This run uses the IHP SG13G2 PDK with a modified .lib file. The gates' delay, capacitance and power values were changed, so the results differ from those of the original IHP SG13G2. The other PDK files (.lef, .gds, wire RC) are unchanged.

$ cat src/rtl/parity_pkg.sv
// Shared encodings for the framed serial parity transmitter.
package parity_pkg;

    localparam logic [1:0] ST_IDLE   = 2'd0;
    localparam logic [1:0] ST_SHIFT  = 2'd1;
    localparam logic [1:0] ST_PARITY = 2'd2;

    localparam bit EVEN = 1'b0;
    localparam bit ODD  = 1'b1;

    typedef enum logic [1:0] {
        IDLE   = ST_IDLE,
        SHIFT  = ST_SHIFT,
        PARITY = ST_PARITY
    } state_e;

endpackage

$ cat src/rtl/parity_accum.sv
// Serial parity datapath: a 1-bit toggle register that XORs in one bit per enabled cycle.
module parity_accum (
    input  logic i_clk,
    input  logic i_rst,
    input  logic i_load,
    input  logic i_load_val,
    input  logic i_en,
    input  logic i_bit,
    output logic o_q
);

    logic q_q;

    // Load seeds the parity mode; enable folds the next serial bit in.
    always_ff @(posedge i_clk) begin
        if (i_rst) begin
            q_q <= 1'b0;
        end else if (i_load) begin
            q_q <= i_load_val;
        end else if (i_en) begin
            q_q <= q_q ^ i_bit;
        end
    end

    assign o_q = q_q;

endmodule

$ cat src/rtl/parity_frame_controller.sv
// Framed serial transmitter: accepts a word, shifts it out LSB-first, then appends parity.
module parity_frame_controller
    import parity_pkg::*;
#(
    parameter int unsigned DATA_W     = 8,
    parameter int unsigned ODD_PARITY = 0
) (
    input  logic              i_clk,
    input  logic              i_rst,
    input  logic [DATA_W-1:0] i_data,
    input  logic              i_valid,
    output logic              o_ready,
    output logic              o_ser,
    output logic              o_ser_valid,
    output logic              o_is_parity,
    output logic              o_busy,
    output logic              o_done
);

    // One extra bit so the counter reaches DATA_W without wrapping.
    localparam int unsigned CNT_W    = $clog2(DATA_W) + 1;
    localparam bit          PAR_SEED = (ODD_PARITY != 0) ? ODD : EVEN;

    state_e              state_q, state_d;
    logic [DATA_W-1:0]   shreg_q, shreg_d;
    logic [CNT_W-1:0]    cnt_q, cnt_d;
    logic                acc_load, acc_en, acc_q;

    // State, shift register and bit counter.
    always_ff @(posedge i_clk) begin
        if (i_rst) begin
            state_q <= IDLE;
            shreg_q <= '0;
            cnt_q   <= '0;
        end else begin
            state_q <= state_d;
            shreg_q <= shreg_d;
            cnt_q   <= cnt_d;
        end
    end

    // Next-state logic and accumulator control.
    always_comb begin
        state_d  = state_q;
        shreg_d  = shreg_q;
        cnt_d    = cnt_q;
        acc_load = 1'b0;
        acc_en   = 1'b0;
        case (state_q)
            IDLE: begin
                if (i_valid) begin
                    shreg_d  = i_data;
                    cnt_d    = '0;
                    acc_load = 1'b1;
                    state_d  = SHIFT;
                end
            end
            SHIFT: begin
                acc_en  = 1'b1;
                shreg_d = shreg_q >> 1;
                cnt_d   = cnt_q + CNT_W'(1);
                if (cnt_q == CNT_W'(DATA_W - 1)) begin
                    state_d = PARITY;
                end
            end
            PARITY: begin
                state_d = IDLE;
            end
            default: begin
                state_d = IDLE;
            end
        endcase
    end

    parity_accum u_accum (
        .i_clk      (i_clk),
        .i_rst      (i_rst),
        .i_load     (acc_load),
        .i_load_val (PAR_SEED),
        .i_en       (acc_en),
        .i_bit      (shreg_q[0]),
        .o_q        (acc_q)
    );

    // Outputs decoded purely from registered state.
    always_comb begin
        o_ready     = 1'b0;
        o_ser       = 1'b0;
        o_ser_valid = 1'b0;
        o_is_parity = 1'b0;
        o_busy      = 1'b0;
        o_done      = 1'b0;
        case (state_q)
            IDLE: begin
                o_ready = 1'b1;
            end
            SHIFT: begin
                o_ser       = shreg_q[0];
                o_ser_valid = 1'b1;
                o_busy      = 1'b1;
            end
            PARITY: begin
                o_ser       = acc_q;
                o_ser_valid = 1'b1;
                o_is_parity = 1'b1;
                o_done      = 1'b1;
                o_busy      = 1'b1;
            end
            default: begin
                o_ready = 1'b0;
            end
        endcase
    end

endmodule

$ cat config.mk
export PLATFORM = ihp-sg13g2
export DESIGN_NAME = parity_frame_controller
export DESIGN_NICKNAME = d
export VERILOG_FILES = /design/src/rtl/parity_pkg.sv /design/src/rtl/parity_accum.sv /design/src/rtl/parity_frame_controller.sv
export SDC_FILE = /design/constraint.sdc
export NUM_CORES = 1
export LEC_CHECK = 0
export BUFFER_PORTS_ARGS = -buffer_cell sg13g2_buf_2
export CELL_PAD_IN_SITES_DETAIL_PLACEMENT = 1
export CELL_PAD_IN_SITES_GLOBAL_PLACEMENT = 1
export CORE_AREA = 20 20 83 86
export CTS_CLUSTER_DIAMETER = 30
export DETAILED_ROUTE_END_ITERATION = 8
export DIE_AREA = 0 0 103 106
export LIB_FILES = /design/modified/sg13g2_stdcell_typ_1p20V_25C.lib
export PLACE_DENSITY_LB_ADDON = 0.1
export REMOVE_ABC_BUFFERS = 1
export SLEW_MARGIN = 20
export SYNTH_ARGS = -nofsm -noshare
export SYNTH_HDL_FRONTEND = slang
export SYNTH_SLANG_ARGS = --single-unit
$ cat constraint.sdc
create_clock -name i_clk -period 1.3 [get_ports i_clk]
set_input_delay 0.13 -clock i_clk [delete_from_list [all_inputs] [get_ports i_clk]]
set_output_delay 0.13 -clock i_clk [all_outputs]
set_load 0.05 [all_outputs]
$ cat ihp-sg13g2_excerpts/config.mk
# Excerpt of ihp-sg13g2/config.mk
# The design's config.mk overrides what is set with ?=.
export DONT_USE_CELLS += \
sg13g2_lgcp_1 \
sg13g2_sighold \
sg13g2_slgcp_1 \
sg13g2_dfrbp_2
export MIN_ROUTING_LAYER    ?= Metal2
export MAX_ROUTING_LAYER    ?= Metal5
$ cat ihp-sg13g2_excerpts/tech.lef
# Excerpt of ihp-sg13g2/lef/sg13g2_tech.lef
LAYER Metal2
  TYPE ROUTING ;
  DIRECTION VERTICAL ;
  PITCH 0.48 ;
  WIDTH 0.20 ;
END Metal2
LAYER Metal3
  TYPE ROUTING ;
  DIRECTION HORIZONTAL ;
  PITCH 0.42 ;
  WIDTH 0.20 ;
END Metal3
LAYER Metal4
  TYPE ROUTING ;
  DIRECTION VERTICAL ;
  PITCH 0.48 ;
  WIDTH 0.20 ;
END Metal4
LAYER Metal5
  TYPE ROUTING ;
  DIRECTION HORIZONTAL ;
  PITCH 0.42 ;
  WIDTH 0.20 ;
END Metal5
# Excerpt of ihp-sg13g2/lef/sg13g2_stdcell.lef
SITE CoreSite
  CLASS CORE ;
  SIZE 0.48 BY 3.78 ;
END CoreSite
$ cat ihp-sg13g2_excerpts/setRC.tcl
# Excerpt of ihp-sg13g2/setRC.tcl
# Resistance in kohm and capacitance in pF, per um of wire. Final timing uses extracted values instead.
set_layer_rc -layer Metal2 -resistance 2.53519E-03 -capacitance 1.69121E-04
set_layer_rc -layer Metal3 -resistance 1.54329E-03 -capacitance 1.82832E-04
set_layer_rc -layer Metal4 -resistance 6.31424E-04 -capacitance 1.66454E-04
set_layer_rc -layer Metal5 -resistance 6.84051E-04 -capacitance 8.57431E-05
set_wire_rc -signal -resistance 2.07259E-03 -capacitance 1.73072E-04
set_wire_rc -clock -resistance 2.48603E-03 -capacitance 1.44812E-04
$ cat ihp-sg13g2_excerpts/modified/cells.lib
/* modified .lib (not the original values) */
/* An excerpt, not the whole library; the values are the modified ones that the flow read. Cells:
   for some kinds of gate, the type with the most total area after synthesis of the first run. It
   also covers part of the worst setup path after layout of the first run. Some of that path's arcs
   have their delay table, with only the index points near the path's slews and loads. Where several
   tables fit an arc's edges, the slowest sets its delay; tables that set no delay on this path are
   left out. The other tables are samples, cut to their first index points. Everything else is left
   out. */
/* /design/modified/sg13g2_stdcell_typ_1p20V_25C.lib (modified) */
library (sg13g2_stdcell_typ_1p20V_25C) {
  delay_model : table_lookup;
  capacitive_load_unit (1,pf);
  leakage_power_unit : "1pW";
  time_unit : "1ns";
  voltage_unit : "1V";
  nom_voltage : 1.2;
  power_lut_template (POWER_7x7ds1) {
    variable_1 : input_transition_time;
    variable_2 : total_output_net_capacitance;
  }
  lu_table_template (TIMING_DELAY_7x7ds1) {
    variable_1 : input_net_transition;
    variable_2 : total_output_net_capacitance;
  }
  power_lut_template (passive_POWER_7x1ds1) {
    variable_1 : input_transition_time;
  }
  cell (sg13g2_a221oi_1) {
    area : 14.5152;
    cell_leakage_power : 134.178;
    pin (Y) {
      direction : "output";
      function : "!((A1*A2)+(B1*B2)+C1)";
      timing () {
        related_pin : "A2";
        timing_sense : negative_unate;
        timing_type : combinational;
        when : "(A1 * !B1 * !B2 * !C1)";
        cell_fall (TIMING_DELAY_7x7ds1) {
          index_1 ("0.174, 0.3294, 0.6408");
          index_2 ("0.001, 0.0234");
          values ( \
            "0.146817, 0.296158", \
            "0.19356, 0.36974", \
            "0.260345, 0.487135" \
          );
        }
      }
    }
    pin (A1) {
      direction : "input";
      capacitance : 0.00418284;
    }
    pin (A2) {
      direction : "input";
      capacitance : 0.00423348;
    }
    pin (B1) {
      direction : "input";
      capacitance : 0.00412359;
    }
    pin (B2) {
      direction : "input";
      capacitance : 0.00425903;
    }
    pin (C1) {
      direction : "input";
      capacitance : 0.00402682;
    }
  }
  cell (sg13g2_and2_1) {
    area : 9.072;
    cell_leakage_power : 115.592;
    pin (X) {
      direction : "output";
      function : "(A*B)";
      timing () {
        related_pin : "A";
        timing_sense : positive_unate;
        timing_type : combinational;
        cell_rise (TIMING_DELAY_7x7ds1) {
          index_1 ("0.0186, 0.0966, 0.174");
          index_2 ("0.001, 0.0234");
          values ( \
            "0.0841978, 0.171554", \
            "0.125079, 0.213671", \
            "0.151906, 0.241548" \
          );
        }
      }
    }
    pin (A) {
      direction : "input";
      capacitance : 0.0032799;
    }
    pin (B) {
      direction : "input";
      capacitance : 0.00327159;
    }
  }
  cell (sg13g2_buf_1) {
    area : 7.2576;
    cell_leakage_power : 137.896;
    pin (X) {
      direction : "output";
      function : "A";
      timing () {
        related_pin : "A";
        timing_sense : positive_unate;
        timing_type : combinational;
        cell_rise (TIMING_DELAY_7x7ds1) {
          index_1 ("0.0186, 0.0966, 0.174");
          index_2 ("0.001, 0.0234, 0.039");
          values ( \
            "0.0342936, 0.0795673, 0.109635", \
            "0.0572523, 0.102967, 0.133084", \
            "0.0716137, 0.117838, 0.147897" \
          );
        }
      }
    }
    pin (A) {
      direction : "input";
      capacitance : 0.00319138;
    }
  }
  cell (sg13g2_dfrbpq_1) {
    area : 48.9888;
    cell_leakage_power : 336.941;
    pin (Q) {
      direction : "output";
      function : "IQ";
      timing () {
        related_pin : "CLK";
        timing_sense : non_unate;
        timing_type : rising_edge;
        cell_fall (TIMING_DELAY_7x7ds1) {
          index_1 ("0.0186, 0.0966");
          index_2 ("0.0234, 0.039");
          values ( \
            "0.246759, 0.287603", \
            "0.291287, 0.332292" \
          );
        }
      }
    }
    pin (CLK) {
      direction : "input";
      capacitance : 0.00293586;
      internal_power () {
        rise_power (passive_POWER_7x1ds1) {
          index_1 ("0.0186, 0.0966, 0.174");
          values ( \
            "0.00938978, 0.00906142, 0.00908386" \
          );
        }
      }
    }
    pin (D) {
      direction : "input";
      capacitance : 0.0015048;
    }
    pin (RESET_B) {
      direction : "input";
      capacitance : 0.00539186;
    }
    ff (IQ,IQN) {
      clear : "RESET_B'";
      clocked_on : "CLK";
      next_state : "D";
    }
  }
  cell (sg13g2_inv_1) {
    area : 5.4432;
    cell_leakage_power : 46.6224;
    pin (Y) {
      direction : "output";
      function : "!(A)";
      timing () {
        related_pin : "A";
        timing_sense : negative_unate;
        timing_type : combinational;
        cell_rise (TIMING_DELAY_7x7ds1) {
          index_1 ("0.0186, 0.0966");
          index_2 ("0.001, 0.0234, 0.039");
          values ( \
            "0.0187139, 0.0772562, 0.116605", \
            "0.0362484, 0.115915, 0.156831" \
          );
        }
      }
    }
    pin (A) {
      direction : "input";
      capacitance : 0.0029248;
    }
  }
  cell (sg13g2_mux2_1) {
    area : 18.144;
    cell_leakage_power : 187.218;
    pin (X) {
      direction : "output";
      function : "(!S*A0)+(S*A1)";
      timing () {
        related_pin : "A0";
        timing_sense : positive_unate;
        timing_type : combinational;
        cell_rise (TIMING_DELAY_7x7ds1) {
          index_1 ("0.0186, 0.0966");
          index_2 ("0.001, 0.0234, 0.039");
          values ( \
            "0.0660981, 0.125182, 0.16232", \
            "0.0958103, 0.155173, 0.192392" \
          );
        }
      }
      internal_power () {
        related_pin : "S";
        rise_power (POWER_7x7ds1) {
          index_1 ("0.0186, 0.0966");
          index_2 ("0.001, 0.0234");
          values ( \
            "0.00780602, 0.00813334", \
            "0.00772747, 0.00803819" \
          );
        }
      }
    }
    pin (A0) {
      direction : "input";
      capacitance : 0.00358691;
    }
    pin (A1) {
      direction : "input";
      capacitance : 0.00372115;
    }
    pin (S) {
      direction : "input";
      capacitance : 0.0065149;
    }
  }
  cell (sg13g2_nand2b_1) {
    area : 9.072;
    cell_leakage_power : 88.7464;
    pin (Y) {
      direction : "output";
      function : "!(!A_N*B)";
      timing () {
        related_pin : "A_N";
        timing_sense : positive_unate;
        timing_type : combinational;
        cell_rise (TIMING_DELAY_7x7ds1) {
          index_1 ("0.0186, 0.0966");
          index_2 ("0.001, 0.0234, 0.039");
          values ( \
            "0.0375047, 0.0846454, 0.11598", \
            "0.0615176, 0.109069, 0.140539" \
          );
        }
      }
    }
    pin (A_N) {
      direction : "input";
      capacitance : 0.00235429;
    }
    pin (B) {
      direction : "input";
      capacitance : 0.00317664;
    }
  }
  cell (sg13g2_nor2b_1) {
    area : 9.072;
    cell_leakage_power : 82.0625;
    pin (Y) {
      direction : "output";
      function : "!(A+!B_N)";
      timing () {
        related_pin : "A";
        timing_sense : negative_unate;
        timing_type : combinational;
        cell_rise (TIMING_DELAY_7x7ds1) {
          index_1 ("0.0186, 0.0966");
          index_2 ("0.001, 0.0234");
          values ( \
            "0.0317898, 0.151279", \
            "0.0524287, 0.183024" \
          );
        }
      }
      internal_power () {
        related_pin : "B_N";
        rise_power (POWER_7x7ds1) {
          index_1 ("0.0186, 0.0966, 0.174");
          index_2 ("0.001, 0.0234");
          values ( \
            "0.00235755, 0.00244793", \
            "0.00230372, 0.0024194", \
            "0.0022857, 0.00239195" \
          );
        }
      }
    }
    pin (A) {
      direction : "input";
      capacitance : 0.00289425;
    }
    pin (B_N) {
      direction : "input";
      capacitance : 0.00224327;
    }
  }
  cell (sg13g2_o21ai_1) {
    area : 9.072;
    cell_leakage_power : 116.509;
    pin (Y) {
      direction : "output";
      function : "!((A1+A2)*B1)";
      timing () {
        related_pin : "A1";
        timing_sense : negative_unate;
        timing_type : combinational;
        cell_rise (TIMING_DELAY_7x7ds1) {
          index_1 ("0.0966, 0.174");
          index_2 ("0.039, 0.0648");
          values ( \
            "0.327305, 0.48686", \
            "0.352619, 0.512364" \
          );
        }
      }
    }
    pin (A1) {
      direction : "input";
      capacitance : 0.00515847;
    }
    pin (A2) {
      direction : "input";
      capacitance : 0.00511112;
    }
    pin (B1) {
      direction : "input";
      capacitance : 0.00491073;
    }
  }
  cell (sg13g2_or2_1) {
    area : 9.072;
    cell_leakage_power : 89.6181;
    pin (X) {
      direction : "output";
      function : "(A+B)";
      timing () {
        related_pin : "A";
        timing_sense : positive_unate;
        timing_type : combinational;
        cell_rise (TIMING_DELAY_7x7ds1) {
          index_1 ("0.0186, 0.0966");
          index_2 ("0.001, 0.0234, 0.039");
          values ( \
            "0.0704584, 0.152926, 0.207217", \
            "0.116913, 0.200035, 0.254393" \
          );
        }
      }
    }
    pin (A) {
      direction : "input";
      capacitance : 0.00274031;
    }
    pin (B) {
      direction : "input";
      capacitance : 0.0025498;
    }
  }
  cell (sg13g2_tiehi) {
    area : 7.2576;
    cell_leakage_power : 38.9043;
    pin (L_HI) {
      direction : "output";
      function : "1";
    }
  }
}
(results with the modified .lib)
# ---- After elaboration in Yosys (flattened, before gate mapping)
# Index checks and enable logic that the tools add are counted.
dict set report totals {
  in_bits 11
  word_cells 31
  output_inout_bits 6
  regBits 15
}
dict set report op_classes {
  n_reduce_logical 6
  add_sub_neg 1
  n_mux 14
  n_bitwise 1
  n_eq_ne 5
}
# cell count
set op_table {}
lappend op_table {{$pmux 8 s2} 1}
lappend op_table {{$mux 8} 1}
lappend op_table {{$pmux 4 s2} 1}
lappend op_table {{$mux 1} 6}
lappend op_table {{$add 4x1->4 const B} 1}
lappend op_table {{$eq 4x3->1 const B} 1}
lappend op_table {{$mux 2} 2}
lappend op_table {{$mux 4} 1}
lappend op_table {{$ne 2x2->1 const B} 2}
lappend op_table {{$pmux 2 s2} 1}
lappend op_table {{$reduce_and 2->1} 2}
lappend op_table {{$reduce_or 2->1} 2}
lappend op_table {{$eq 2x1->1 const B} 1}
lappend op_table {{$eq 2x2->1 const B} 1}
lappend op_table {{$logic_not 2->1} 1}
lappend op_table {{$pmux 1 s2} 1}
lappend op_table {{$reduce_bool 2->1} 1}
lappend op_table {{$xor 1x1->1} 1}

# ---- Depth between registers and ports, before layout
# Gate-level depths: netlist of the first run.
dict set report logic_depth {
  depth_word 3
  ltp_mapped 4
  ltp_nobuf 3
}

# ---- Modules after synthesis
# A second synthesis of the first run with hierarchy kept.
dict set report hier_totals {
  hier_cells 92
  area_unflattened_um2 1467.7
}
# mod area_each_um2 cells_each instances seq_area_each_um2
set by_module_without_submodules {}
lappend by_module_without_submodules {parity_frame_controller 1362.5 85 1 685.8}
lappend by_module_without_submodules {parity_accum 105.2 7 1 49.0}

# ---- Least setup slack after synthesis of the first run
# No wires, ideal clock.
dict set report synth_timing {
  path_type {register -> output}
  from {register state_q[1]}
  to {output o_ser_valid}
  path_buffers 2
  t_arrival_ns 1.178
  slack_ns -0.008
  stages_incl_launch_ff 5
  path_cell_list {dfrbpq_1 > buf_1 > nor2b_1 > nand2b_1 > buf_1}
}
dict set report synth_via {
  elab_chain_len 3
  elab_cells_between_ends 4
  cone_classes {eq/ne (2); mux (1); reduce/logical (1)}
}
# element line
set synth_lines {}
lappend synth_lines {{start: declaration} parity_frame_controller.sv:24} ;# state_e state_q, state_d;
lappend synth_lines {{start signal: assignment} parity_frame_controller.sv:36} ;# state_q <= state_d;
lappend synth_lines {{$eq 2x2->1 or $eq 2x1->1 (tied branches)} --}
lappend synth_lines {{$reduce_or 2->1 (no source line) *} --}
lappend synth_lines {{$mux 1 *} --}
lappend synth_lines {{end: declaration} parity_frame_controller.sv:14} ;# output logic o_ser_valid,
# Mark *: on every way between the ends. The rest lies on a longest branch, timed or not.

# ---- Worst setup path after layout of the first run
dict set report layout_timing {
  from {register state_q[0]}
  to {register shreg_q[1]}
}
dict set report layout_via {
  elab_chain_len 3
  elab_cells_between_ends 6
  cone_classes {eq/ne (2); mux (1); reduce/logical (3)}
}
# element line
set layout_lines {}
lappend layout_lines {{$eq 2x1->1 or $logic_not 2->1 (tied branches)} parity_frame_controller.sv:49} ;# case (state_q)
lappend layout_lines {{$reduce_bool 2->1 (no source line) or $ne 2x2->1 (tied branches)} --}
lappend layout_lines {{$reduce_and 2->1 (no source line)} --}
lappend layout_lines {{end signal: assignment} parity_frame_controller.sv:37} ;# shreg_q <= shreg_d;
lappend layout_lines {{end: declaration} parity_frame_controller.sv:25} ;# logic [DATA_W-1:0] shreg_q, shreg_d;
# Parallel ways exist; a longest one is shown, timed or not.
# A chain may end at the register's enable or synchronous reset.

# ---- Use of the excerpt's cells after synthesis of the first run
# cell count area_um2
set synth_cells_by_type {}
lappend synth_cells_by_type {dfrbpq_1 15 734.8}
lappend synth_cells_by_type {mux2_1 7 127.0}
lappend synth_cells_by_type {nor2b_1 12 108.9}
lappend synth_cells_by_type {a221oi_1 7 101.6}
lappend synth_cells_by_type {o21ai_1 9 81.6}
lappend synth_cells_by_type {inv_1 10 54.4}
lappend synth_cells_by_type {nand2b_1 5 45.4}
lappend synth_cells_by_type {buf_1 6 43.5}
lappend synth_cells_by_type {and2_1 2 18.1}
lappend synth_cells_by_type {or2_1 2 18.1}
lappend synth_cells_by_type {tiehi 1 7.3}
lappend synth_cells_by_type {{types not in the excerpt (12)} 22 210.4}
lappend synth_cells_by_type {{all cells} 98 1551.2}

# ---- Worst setup path after layout of the first run, arc by arc
# With extracted wires. A load is pins plus wire; the timer also models wire resistance, so a delay can differ from the table's value at that load.
dict set report layout_launch {
  path_type {register -> register}
  launch_clk_at_ns 0.1297
}
# cell pins edges wire_delay_in_ns input_transition_ns fanout load_cap_pF arc_delay_ns out_arrival_ns
set layout_arcs {}
lappend layout_arcs {dfrbpq_1 CLK->Q rise->fall 0.0000 0.0318 8 0.0356 0.2862 0.4158}
lappend layout_arcs {o21ai_1 A1->Y fall->rise 0.0002 0.1348 8 0.0470 0.3890 0.8050}
lappend layout_arcs {a221oi_1 A2->Y rise->fall 0.0010 0.4330 1 0.0033 0.2354 1.0414}
dict set report layout_capture {
  t_arrival_ns 1.0414
  t_required_ns 1.2481
  slack_ns 0.2067
}

(results with the modified .lib)
==> results.ini, run 1 <==
[run_status]
run_status = completed

[power]
vdd_drop_max_mv = 2.32
totalPowerFinal_uw = 846
power_leakage_nw = 78.9
power_density_over_cell_area_mw_per_mm2 = 457

[setup_path]
path_cells = o21ai_1, a221oi_1
critical_path_buf_inv_count = 0
worst_setup_path_end_kind = register
worst_path_dominant_cell_family = compound AO/OA/AOI/OAI gates
slowest_stage = sg13g2_o21ai_1
worst-endpoint-arrival_ns = 1.04
critical_path_peak_fanout = 8
timing.critical_path.slowest_cell_delay_ns = 0.39
path_class = register to register
timing.reg2reg.setup_slack_ns = 0.21
setup.worst_path.start_class = register
cp_data_required_time_ns = 1.25

[sta]
worstMarginPinSlew_ns = 0.433
finalSetupViolations = 0
timing.final.max_slew_violations = 0
drv_fanout = 0
fmaxAchievable_ghz = 0.915
timing.final.crit_period_ns = 1.09
finalHoldViolCount = 0
smallest_setup_slack_after_layout_ns = 0.207
max-slew-margin-rel_pct = 82.7
min_period_over_period_pct = 84.1
rsz0062_at_grt = false
hold_slack_ns = 0.144
clock_skew_ns = 0.00505

[cells_and_area]
area_taken_by_multi_input_logic_gates_um2 = 700
final.fill_count = 285
drive_above_1_share_pct = 17.9
fin_nets = 146
layout.cells.most_common_list = 22 x sg13g2_buf_2, 15 x sg13g2_dfrbpq_1, 15 x sg13g2_tiehi
layout.core_utilization_pct = 49.1
final-seq-area_um2 = 735
mostFrequentLayoutCell = sg13g2_buf_2
layoutNonFillerInstCount = 134
antennaDiodeCount = 0
layout-area-overhead-vs-synth_pct = 19.4

[die]
design.core.area_mm2 = 0.00377
initial_core_util_pct = 41.1
num_rows = 16
die_x_um = 103
tap_cells = 0
design.die.area_mm2 = 0.0109
die_y_um = 106
io-pin-count = 17

[cts]
worst_skew_pair.late_latency_ns = 0.13
cts.root.buffer_cell = sg13g2_buf_2
post_cts_resize_count = 0
cts.hold.buffers_added = 0
clk_pin_slew_worst_paths_ns = 0.04
cts_tree = built
numClockSinks = 15
ctsHtreeMaxLevel = 2
tritoncts.num_buffers = 5
cts_setup_buffers = 0
max_buffers_root_to_sink = 2

[synthesis]
postSynthAreaPerCell_um2 = 15.8
synth.lib_cells_used.distinct = 23
synth_seq_cells = 15
synth_warn = 1
netlist_area_mm2 = 0.00155
synth.largest_area_cell = sg13g2_dfrbpq_1
post_synth_main_area_contributors = sg13g2_dfrbpq_1 47%, sg13g2_mux2_1 8.2%, sg13g2_nor2b_1 7.0%, sg13g2_a221oi_1 6.6%, sg13g2_o21ai_1 5.3%
synth_largest_type_area_fraction_pct = 47.4
netlist_instances = 98
synth_sequential_area_ratio_pct = 47.4

[global_route]
overflow = 0
grt_first_pass_wirelength_mm = 4.85
largest_net_degree_at_the_start_of_global_routing = 9
first_global_vias = 780
grt_antenna_before_repair = 0
globalRouteTotalUtil_pct = 4.31

[flow_run]
cap_viol_max_count = 0

[place]
detailedPlace.worstSlack_ns = 0.205
detailedPlacementHpwl_mm = 2.42
io_buffer_count = 16
dpl.cell_count = 128
finalWeightedCongestion = 0.453

[route]
detailedRoute.firstPassIterationCount = 4
antenna_left = 0
postRouteWirelength_mm = 3.07
drc = 0
first_iter_violations = 33
avgRoutedWirePerCell_um = 22.9
metal3_wirelength_mm = 1.17
routed-wl-metal4_um = 83
routed-via-count = 752
routedLengthmetal2_mm = 1.82
number_of_vias_per_cell_after_detailed_routing = 5.61

[min_path]
hp-class = input port to register

-- worst paths after layout --
kind / start / depth (start not counted) / endpoint
min: i_rst / 2 / state_q[0]$_SDFFE_PP0P_
min reg2reg: shreg_q[7]$_SDFFE_PP0P_ / 2 / shreg_q[7]$_SDFFE_PP0P_
max: state_q[0]$_SDFFE_PP0P_ / 2 / shreg_q[1]$_SDFFE_PP0P_
max reg2reg: state_q[0]$_SDFFE_PP0P_ / 2 / shreg_q[1]$_SDFFE_PP0P_
-- logic make-up (layout without fill, tap and decap cells) --
logic type	count (synthesis)	in the layout	share of synthesized area [%]
AO/OA/AOI/OAI	23	23	16.4
buffers and inverters	17	39	7.02
flip-flops	15	15	47.4
multiplexers	7	7	8.19
other	1	15	0.468
AND/OR/NAND/NOR	35	35	20.6
-- final cells by class --
type / instances / area share, %
Sequential cell: 15 / 39.7
Multi-Input combinational cell: 65 / 37.8
Timing Repair Buffer: 22 / 10.3
Tie cell: 15 / 5.88
Inverter: 11 / 3.53
Clock buffer: 6 / 2.84
-- per-layer routing --
layer | share of wire (%) | global-route usage, %
Metal5 | 0 | 0
Metal4 | 2.7 | 0
Metal3 | 38 | 5.92
Metal2 | 59 | 12.3
-- worst reg2reg max path, stage by stage (launching register included) --
cell and delay (ns):
sg13g2_dfrbpq_1 0.29, sg13g2_o21ai_1 0.39, sg13g2_a221oi_1 0.24
-- sequential cells by signal (all words and copies together) (netlist names) --
register and flops:
cnt_q 4, shreg_q 8, state_q 2, u_accum.o_q 1
-- synthesized netlist by cell type --
library cell     count
sg13g2_a21o_1        1
sg13g2_a21oi_1       4
sg13g2_a221oi_1      7
sg13g2_a22oi_1       2
sg13g2_and2_1        2
sg13g2_buf_1         6
sg13g2_dfrbpq_1     15
sg13g2_inv_1        10
sg13g2_inv_4         1
sg13g2_mux2_1        7
sg13g2_nand2_1       4
sg13g2_nand2b_1      5
sg13g2_nand3_1       1
sg13g2_nand3b_1      2
sg13g2_nand4_1       1
sg13g2_nor2_1        2
sg13g2_nor2_2        1
sg13g2_nor2b_1      12
sg13g2_nor3_1        2
sg13g2_nor4_1        1
sg13g2_o21ai_1       9
sg13g2_or2_1         2
sg13g2_tiehi         1
-- through the flow --
step / instance area (um2) / setup TNS, ns
after floorplan: 1610 / -0.663
after global placement: 1800 / 0
after detailed placement: 1800 / 0
after CTS: 1850 / 0
after global routing: 1850 / 0
final: 1850 / 0
-- where the power goes --
group / internal, mW / switching [mW]
clock network: 0.0554 / 0.123
logic: 0.0339 / 0.0687
registers: 0.556 / 0.00971
No activity file was read; power rests on OpenSTA's default activity.
==> run 2: changes to the inputs <==
- CORE_AREA: 20 20 83 86 -> not set
- CORE_MARGIN: not set -> 20
- CORE_UTILIZATION: not set -> 39
- DIE_AREA: 0 0 103 106 -> not set
- clock period: 1.3 -> 1 ns (I/O delays scaled with it)
(results with the modified .lib)
==> run 2 against run 1 <==
- largest cell class unchanged
- utilization up 4.0 points
- first-iteration DRC count up 42%
- via count down 3.5%
- sequential share of layout area down 0.87 points
- die area down 2.7%
- critical path depth up 2
- final area up 2.3%
- register-to-register slack worse by 0.17 ns
- combinational power up 38%
- maximum frequency up 13%
- hold slack worse by 0.020 ns
- sequential power up 30%
==> results.ini, run 2 (synthesis gave the netlist of run 1 again) <==
[route]
antenna_left = 0  ; unchanged
drc = 0  ; unchanged
number_of_vias_per_cell_after_detailed_routing = 5.19  ; -7.6%
detailedRoute.firstPassIterationCount = 4  ; unchanged
routedLengthmetal2_mm = 1.75  ; -3.7%
avgRoutedWirePerCell_um = 21.9  ; -4.4%
metal3_wirelength_mm = 1.28  ; +9.9%
postRouteWirelength_mm = 3.06  ; about the same
first_iter_violations = 47  ; +42%
routed-wl-metal4_um = 32  ; -61%
routed-via-count = 726  ; -3.5%

[setup_path]
path_class = register to register
worst_reg_to_reg_path_cell_count = 4  ; +2
worst_setup_path_end_kind = register
rr_endpoint = shreg_q[2]$_SDFFE_PP0P_
worst-endpoint-arrival_ns = 0.89  ; -0.15 ns
worst_r2r_startpoint = state_q[0]$_SDFFE_PP0P_
setup.worst_path.start_class = register
worst_setup_path_endpoint = shreg_q[2]$_SDFFE_PP0P_
critical_path_peak_fanout = 4  ; -4
timing.reg2reg.setup_slack_ns = 0.03  ; -0.17 ns
cp_data_required_time_ns = 0.93  ; -0.32 ns
worst_setup_path_startpoint = state_q[0]$_SDFFE_PP0P_

[cells_and_area]
fin_nets = 152  ; +4.1%
antennaDiodeCount = 0  ; unchanged
largest_reg_flops = 8  ; unchanged
layout.core_utilization_pct = 53.1  ; +4.0 points
final_cell_area_mm2 = 0.00189  ; +2.3%
layout.cells.most_common_list = 21 x sg13g2_buf_2, 15 x sg13g2_dfrbpq_1, 15 x sg13g2_tiehi
mostFrequentLayoutCell = sg13g2_buf_2
layout-area-overhead-vs-synth_pct = 22.1
registers.top_by_ff_count = shreg_q
top_regs = shreg_q (8), cnt_q (4), state_q (2)
drive_above_1_share_pct = 16.4  ; -1.5 points

[die]
initial_core_util_pct = 43.5  ; +2.4 points
num_rows = 15  ; -1
die_y_um = 103  ; -2.8%
design.core.area_mm2 = 0.00357  ; -5.5%
tap_cells = 0  ; unchanged
design.die.area_mm2 = 0.0106  ; -2.7%
die_x_um = 103  ; about the same
io-pin-count = 17  ; unchanged

[sta]
timing.final.crit_period_ns = 0.965  ; -0.128 ns
finalHoldViolCount = 0  ; unchanged
timing.final.max_slew_violations = 0  ; unchanged
finalSetupViolations = 0  ; unchanged
aggregate_negative_setup_slack_ns = 0  ; unchanged
rsz0062_at_grt = true
worstMarginPinSlew_ns = 0.199  ; -0.234 ns
hold_slack_ns = 0.124  ; -0.0200 ns
drv_fanout = 0  ; unchanged
min_period_over_period_pct = 96.5  ; +12 points
fmaxAchievable_ghz = 1.04  ; +13%
clock_skew_ns = 0.00380  ; -0.00124 ns
max-slew-margin-rel_pct = 92.1  ; +9.3 points

[power]
power_density_over_cell_area_mw_per_mm2 = 576  ; +26%
totalPowerFinal_mw = 1.09  ; +29%
power_leakage_nw = 68.5  ; -13%
vdd_drop_max_mv = 3.20  ; +38%

[place]
io_buffer_count = 16  ; unchanged
finalWeightedCongestion = 0.485  ; +7.0%
detailedPlacementHpwl_mm = 2.49  ; +2.5%
dpl-instance-area_mm2 = 0.00184  ; +2.3%

[global_route]
overflow = 0  ; unchanged
first_global_vias = 794  ; +1.8%
grt_first_pass_wirelength_mm = 5.05  ; +4.0%
grt_antenna_before_repair = 0  ; unchanged
largest_net_degree_at_the_start_of_global_routing = 9  ; unchanged
globalRouteTotalUtil_pct = 4.40  ; +0.091 points

[cts]
cts.root.buffer_cell = sg13g2_buf_2
worst_skew_pair.late_latency_ns = 0.13  ; about the same
cts_setup_buffers = 0  ; unchanged
max_buffers_root_to_sink = 2  ; unchanged
numClockSinks = 15  ; unchanged
post_cts_resize_count = 0  ; unchanged
tritoncts.num_buffers = 5  ; unchanged
clk_pin_slew_worst_paths_ns = 0.04  ; about the same
cts_tree = built
ctsHtreeMaxLevel = 2  ; unchanged
cts.hold.buffers_added = 0  ; unchanged

[run_status]
run_status = completed

[min_path]
hp-class = input port to register

[flow_run]
cap_viol_max_count = 0  ; unchanged

## run 2: critical path, cell delays in order, from the launching register on
cell and delay [ns]:
sg13g2_dfrbpq_1 0.21, sg13g2_inv_1 0.10, sg13g2_buf_1 0.11, sg13g2_mux2_1 0.16
sg13g2_a221oi_1 0.19
## run 2: how the worst min path moves through the flow
stage / startpoint / to / slack [ns] / depth (start not counted)
floorplan: i_rst / state_q[0]$_SDFFE_PP0P_ / 0.16 / 1
global placement: i_rst / state_q[0]$_SDFFE_PP0P_ / 0.26 / 2
detailed placement: i_rst / state_q[0]$_SDFFE_PP0P_ / 0.26 / 2
CTS: i_rst / state_q[0]$_SDFFE_PP0P_ / 0.12 / 2
global route: i_rst / state_q[0]$_SDFFE_PP0P_ / 0.12 / 2
finish: i_rst / state_q[0]$_SDFFE_PP0P_ / 0.12 / 2
## run 2: power by group
part,total (mW),switching (mW),internal (mW)
registers,0.733,0.0100,0.723
clock network,0.216,0.144,0.0719
logic,0.142,0.0954,0.0469
## run 2: metrics by stage
stage	std cells	setup WS, ns
2_1_floorplan	106	-0.497
3_3_place_gp	134	0.119
3_5_place_dp	134	0.0429
4_1_cts	140	0.0264
5_1_grt	140	-0.0150
6_report	140	0.0346
## run 2: per-layer routing
| metal | global-route usage, % | share of wire (%) | up-vias |
|---|---|---|---|
| Metal1 | - | - | 418 |
| Metal2 | 11.5 | 57 | 304 |
| Metal3 | 6.71 | 42 | 4 |
| Metal4 | 0 | 1.0 | 0 |
| Metal5 | 0 | 0 | - |
## run 2: cell type report
class	instances	area [um2]
clock buffer	6	52.6
inverter	11	65.3
sequential	15	735
multi-input combinational	65	700
timing repair buffer	28	232
tie	15	109
fill	266	1670
==> run 3: changes to the inputs <==
- CAP_MARGIN: not set -> 0
- CORE_MARGIN: 20 -> not set
- REMOVE_ABC_BUFFERS: 1 -> not set
(results with the modified .lib)
==> run 3 against run 2 <==
- sequential cell count stayed put
- critical path depth stayed put
- clock power is 12% higher
- sequential share of layout area is 0.30 points higher
- cell count is 1.4% lower
- count of clock-buffer cells in the layout stayed put
- combinational power is 4% lower
- critical endpoint is now o_ser
==> results.ini, run 3 (synthesis gave the netlist of run 1 again) <==
[global_route]
first_global_vias = 802  ; +1.0%
grt_antenna_before_repair = 0  ; unchanged
grt_first_pass_wirelength_mm = 4.80  ; -5.0%
globalRouteTotalUtil_pct = 4.73  ; +0.33 points
largest_net_degree_at_the_start_of_global_routing = 9  ; unchanged
overflow = 0  ; unchanged

[cells_and_area]
final-seq-area_um2 = 738  ; +0.49%
registers.top_by_ff_count = shreg_q
top_regs = shreg_q (8), cnt_q (4), state_q (2)
final.fill_count = 276  ; +3.8%
largest_reg_flops = 8  ; unchanged
layout-area-overhead-vs-synth_pct = 21.8
layout.cells.most_common_list = 23 x sg13g2_buf_2, 15 x sg13g2_tiehi, 13 x sg13g2_dfrbpq_1
mostFrequentLayoutCell = sg13g2_buf_2
antennaDiodeCount = 0  ; unchanged
fin_nets = 148  ; -2.6%
drive_above_1_share_pct = 21.0  ; +4.6 points
area_taken_by_multi_input_logic_gates_um2 = 704  ; +0.52%

[sta]
aggregate_negative_setup_slack_ns = 0  ; unchanged
worstMarginPinSlew_ns = 0.159  ; -0.0406 ns
clock_skew_ns = 0.00819  ; +0.00439 ns
finalHoldViolCount = 0  ; unchanged
finalSetupViolations = 0  ; unchanged
rsz0062_at_grt = false
timing.final.crit_period_ns = 0.899  ; -0.0665 ns
min_period_over_period_pct = 89.9  ; -6.7 points
fmaxAchievable_ghz = 1.11  ; +7.4%
timing.final.max_slew_violations = 0  ; unchanged
max-slew-margin-rel_pct = 93.7  ; +1.6 points
hold_slack_ns = 0.0979  ; -0.0257 ns
drv_fanout = 0  ; unchanged

[cts]
ctsHtreeMaxLevel = 2  ; unchanged
cts.hold.buffers_added = 0  ; unchanged
worst_skew_pair.late_latency_ns = 0.13  ; about the same
numClockSinks = 15  ; unchanged
max_buffers_root_to_sink = 2  ; unchanged
tritoncts.num_buffers = 5  ; unchanged
clk_pin_slew_worst_paths_ns = 0.04  ; about the same
cts_tree = built
cts.root.buffer_cell = sg13g2_buf_2

[setup_path]
worst_setup_path_end_kind = output pin
timing.critical_path.slowest_cell_delay_ns = 0.25  ; +0.04 ns
path_cells = buf_1, nand2b_1, o21ai_1, buf_2
slowest_stage = sg13g2_dfrbpq_2
setup.worst_path.start_class = register
worst_r2r_startpoint = state_q[0]$_SDFFE_PP0P_
rr_endpoint = shreg_q[4]$_SDFFE_PP0P_
path_class = register to output pin
timing.reg2reg.setup_slack_ns = 0.11  ; +0.08 ns
worst-endpoint-arrival_ns = 0.80  ; -0.09 ns
critical_path_peak_fanout = 5  ; +1
cp_data_required_time_ns = 0.90  ; -0.03 ns
worst_reg_to_reg_path_cell_count = 3  ; -1

[power]
vdd_drop_max_mv = 2.58  ; -19%
power_density_over_cell_area_mw_per_mm2 = 589  ; +2.2%
power_leakage_nw = 78.2  ; +14%

[die]
io-pin-count = 17  ; unchanged
design.core.area_mm2 = 0.00377  ; +5.9%
initial_core_util_pct = 41.1  ; -2.4 points
tap_cells = 0  ; unchanged
die_y_um = 98.1  ; -4.9%
design.die.area_mm2 = 0.00962  ; -9.5%
die_x_um = 98.1  ; -4.9%
num_rows = 16  ; +1

[place]
io_buffer_count = 16  ; unchanged
detailedPlacementHpwl_mm = 2.23  ; -10%
finalWeightedCongestion = 0.452  ; -6.8%

[route]
number_of_vias_per_cell_after_detailed_routing = 5.22  ; +0.61%
routed-via-count = 720  ; -0.83%
first_iter_violations = 44  ; -6.4%
metal3_wirelength_mm = 1.07  ; -17%
postRouteWirelength_mm = 2.84  ; -7.2%
avgRoutedWirePerCell_um = 20.6  ; -5.9%
antenna_left = 0  ; unchanged
drc = 0  ; unchanged
routed-wl-metal4_um = 53  ; +66%
routedLengthmetal2_mm = 1.72  ; -1.5%
detailedRoute.firstPassIterationCount = 4  ; unchanged

[run_status]
run_status = completed

[min_path]
hold_path.startpoint = i_rst
min_delay_worst_endpoint = shreg_q[7]$_SDFFE_PP0P_
min_path_cells = 2  ; unchanged
hp-class = input port to register

[flow_run]
cap_viol_max_count = 0  ; unchanged

[run 3: cell type report]
class | instances | area share [%]
clock inverter | 2 | 0.576
sequential | 15 | 39.1
timing repair buffer | 24 | 11.0
multi-input combinational | 65 | 37.3
inverter | 11 | 3.55
tie | 15 | 5.76
clock buffer | 6 | 2.79
[run 3: timing repair]
action / CTS / global route
setup endpoints to repair: 0 / 3
resized for setup: 0 / 3
setup buffers: 0 / 0
[run 3: worst max-delay path: cells and delay by family, from the launching register on]
kind            cells  cell delay [ns]
compound gates      1             0.10
buf+inv             2             0.21
simple gates        1             0.10
flops               1             0.25
[run 3: how the worst max path moves through the flow]
stage / slack, ns / cells past startpoint / startpoint / to
floorplan: 0.02 / 4 / state_q[1]$_SDFFE_PP0P_ / o_ser_valid
global placement: 0.09 / 4 / state_q[1]$_SDFFE_PP0P_ / shreg_q[5]$_SDFFE_PP0P_
detailed placement: 0.06 / 3 / state_q[0]$_SDFFE_PP0P_ / shreg_q[1]$_SDFFE_PP0P_
CTS: 0.006 / 3 / state_q[0]$_SDFFE_PP0P_ / shreg_q[4]$_SDFFE_PP0P_
global route: 0.02 / 4 / state_q[0]$_SDFFE_PP0P_ / o_ser
finish: 0.10 / 4 / state_q[0]$_SDFFE_PP0P_ / o_ser
[run 3: stage by stage]
| stage | setup WS (ns) | area, um2 | power (mW) | std cells | util [%] |
|---|---|---|---|---|---|
| 2_1_floorplan | 0.0198 | 1670 | 0.838 | 112 | - |
| 3_3_place_gp | 0.0924 | 1820 | 0.874 | 130 | 48.2 |
| 3_5_place_dp | 0.0585 | 1820 | 0.877 | 130 | 48.2 |
| 4_1_cts | 0.00578 | 1880 | 1.13 | 138 | 49.9 |
| 5_1_grt | 0.0161 | 1890 | 1.18 | 138 | 50.0 |
| 6_report | 0.101 | 1890 | 1.11 | 138 | 50.0 |
[run 3: metal layers]
layer   vias up  GRT usage (%)  part of all wire, %
Metal5        -              0                    0
Metal4        0              0                  1.9
Metal3       14           6.58                   38
Metal2      297           13.2                   61
Metal1      409              -                    -
[run 3: where the power goes]
part	switching [mW]	internal, mW
Combinational	0.0898	0.0457
Sequential	0.0112	0.723
Clock	0.164	0.0778
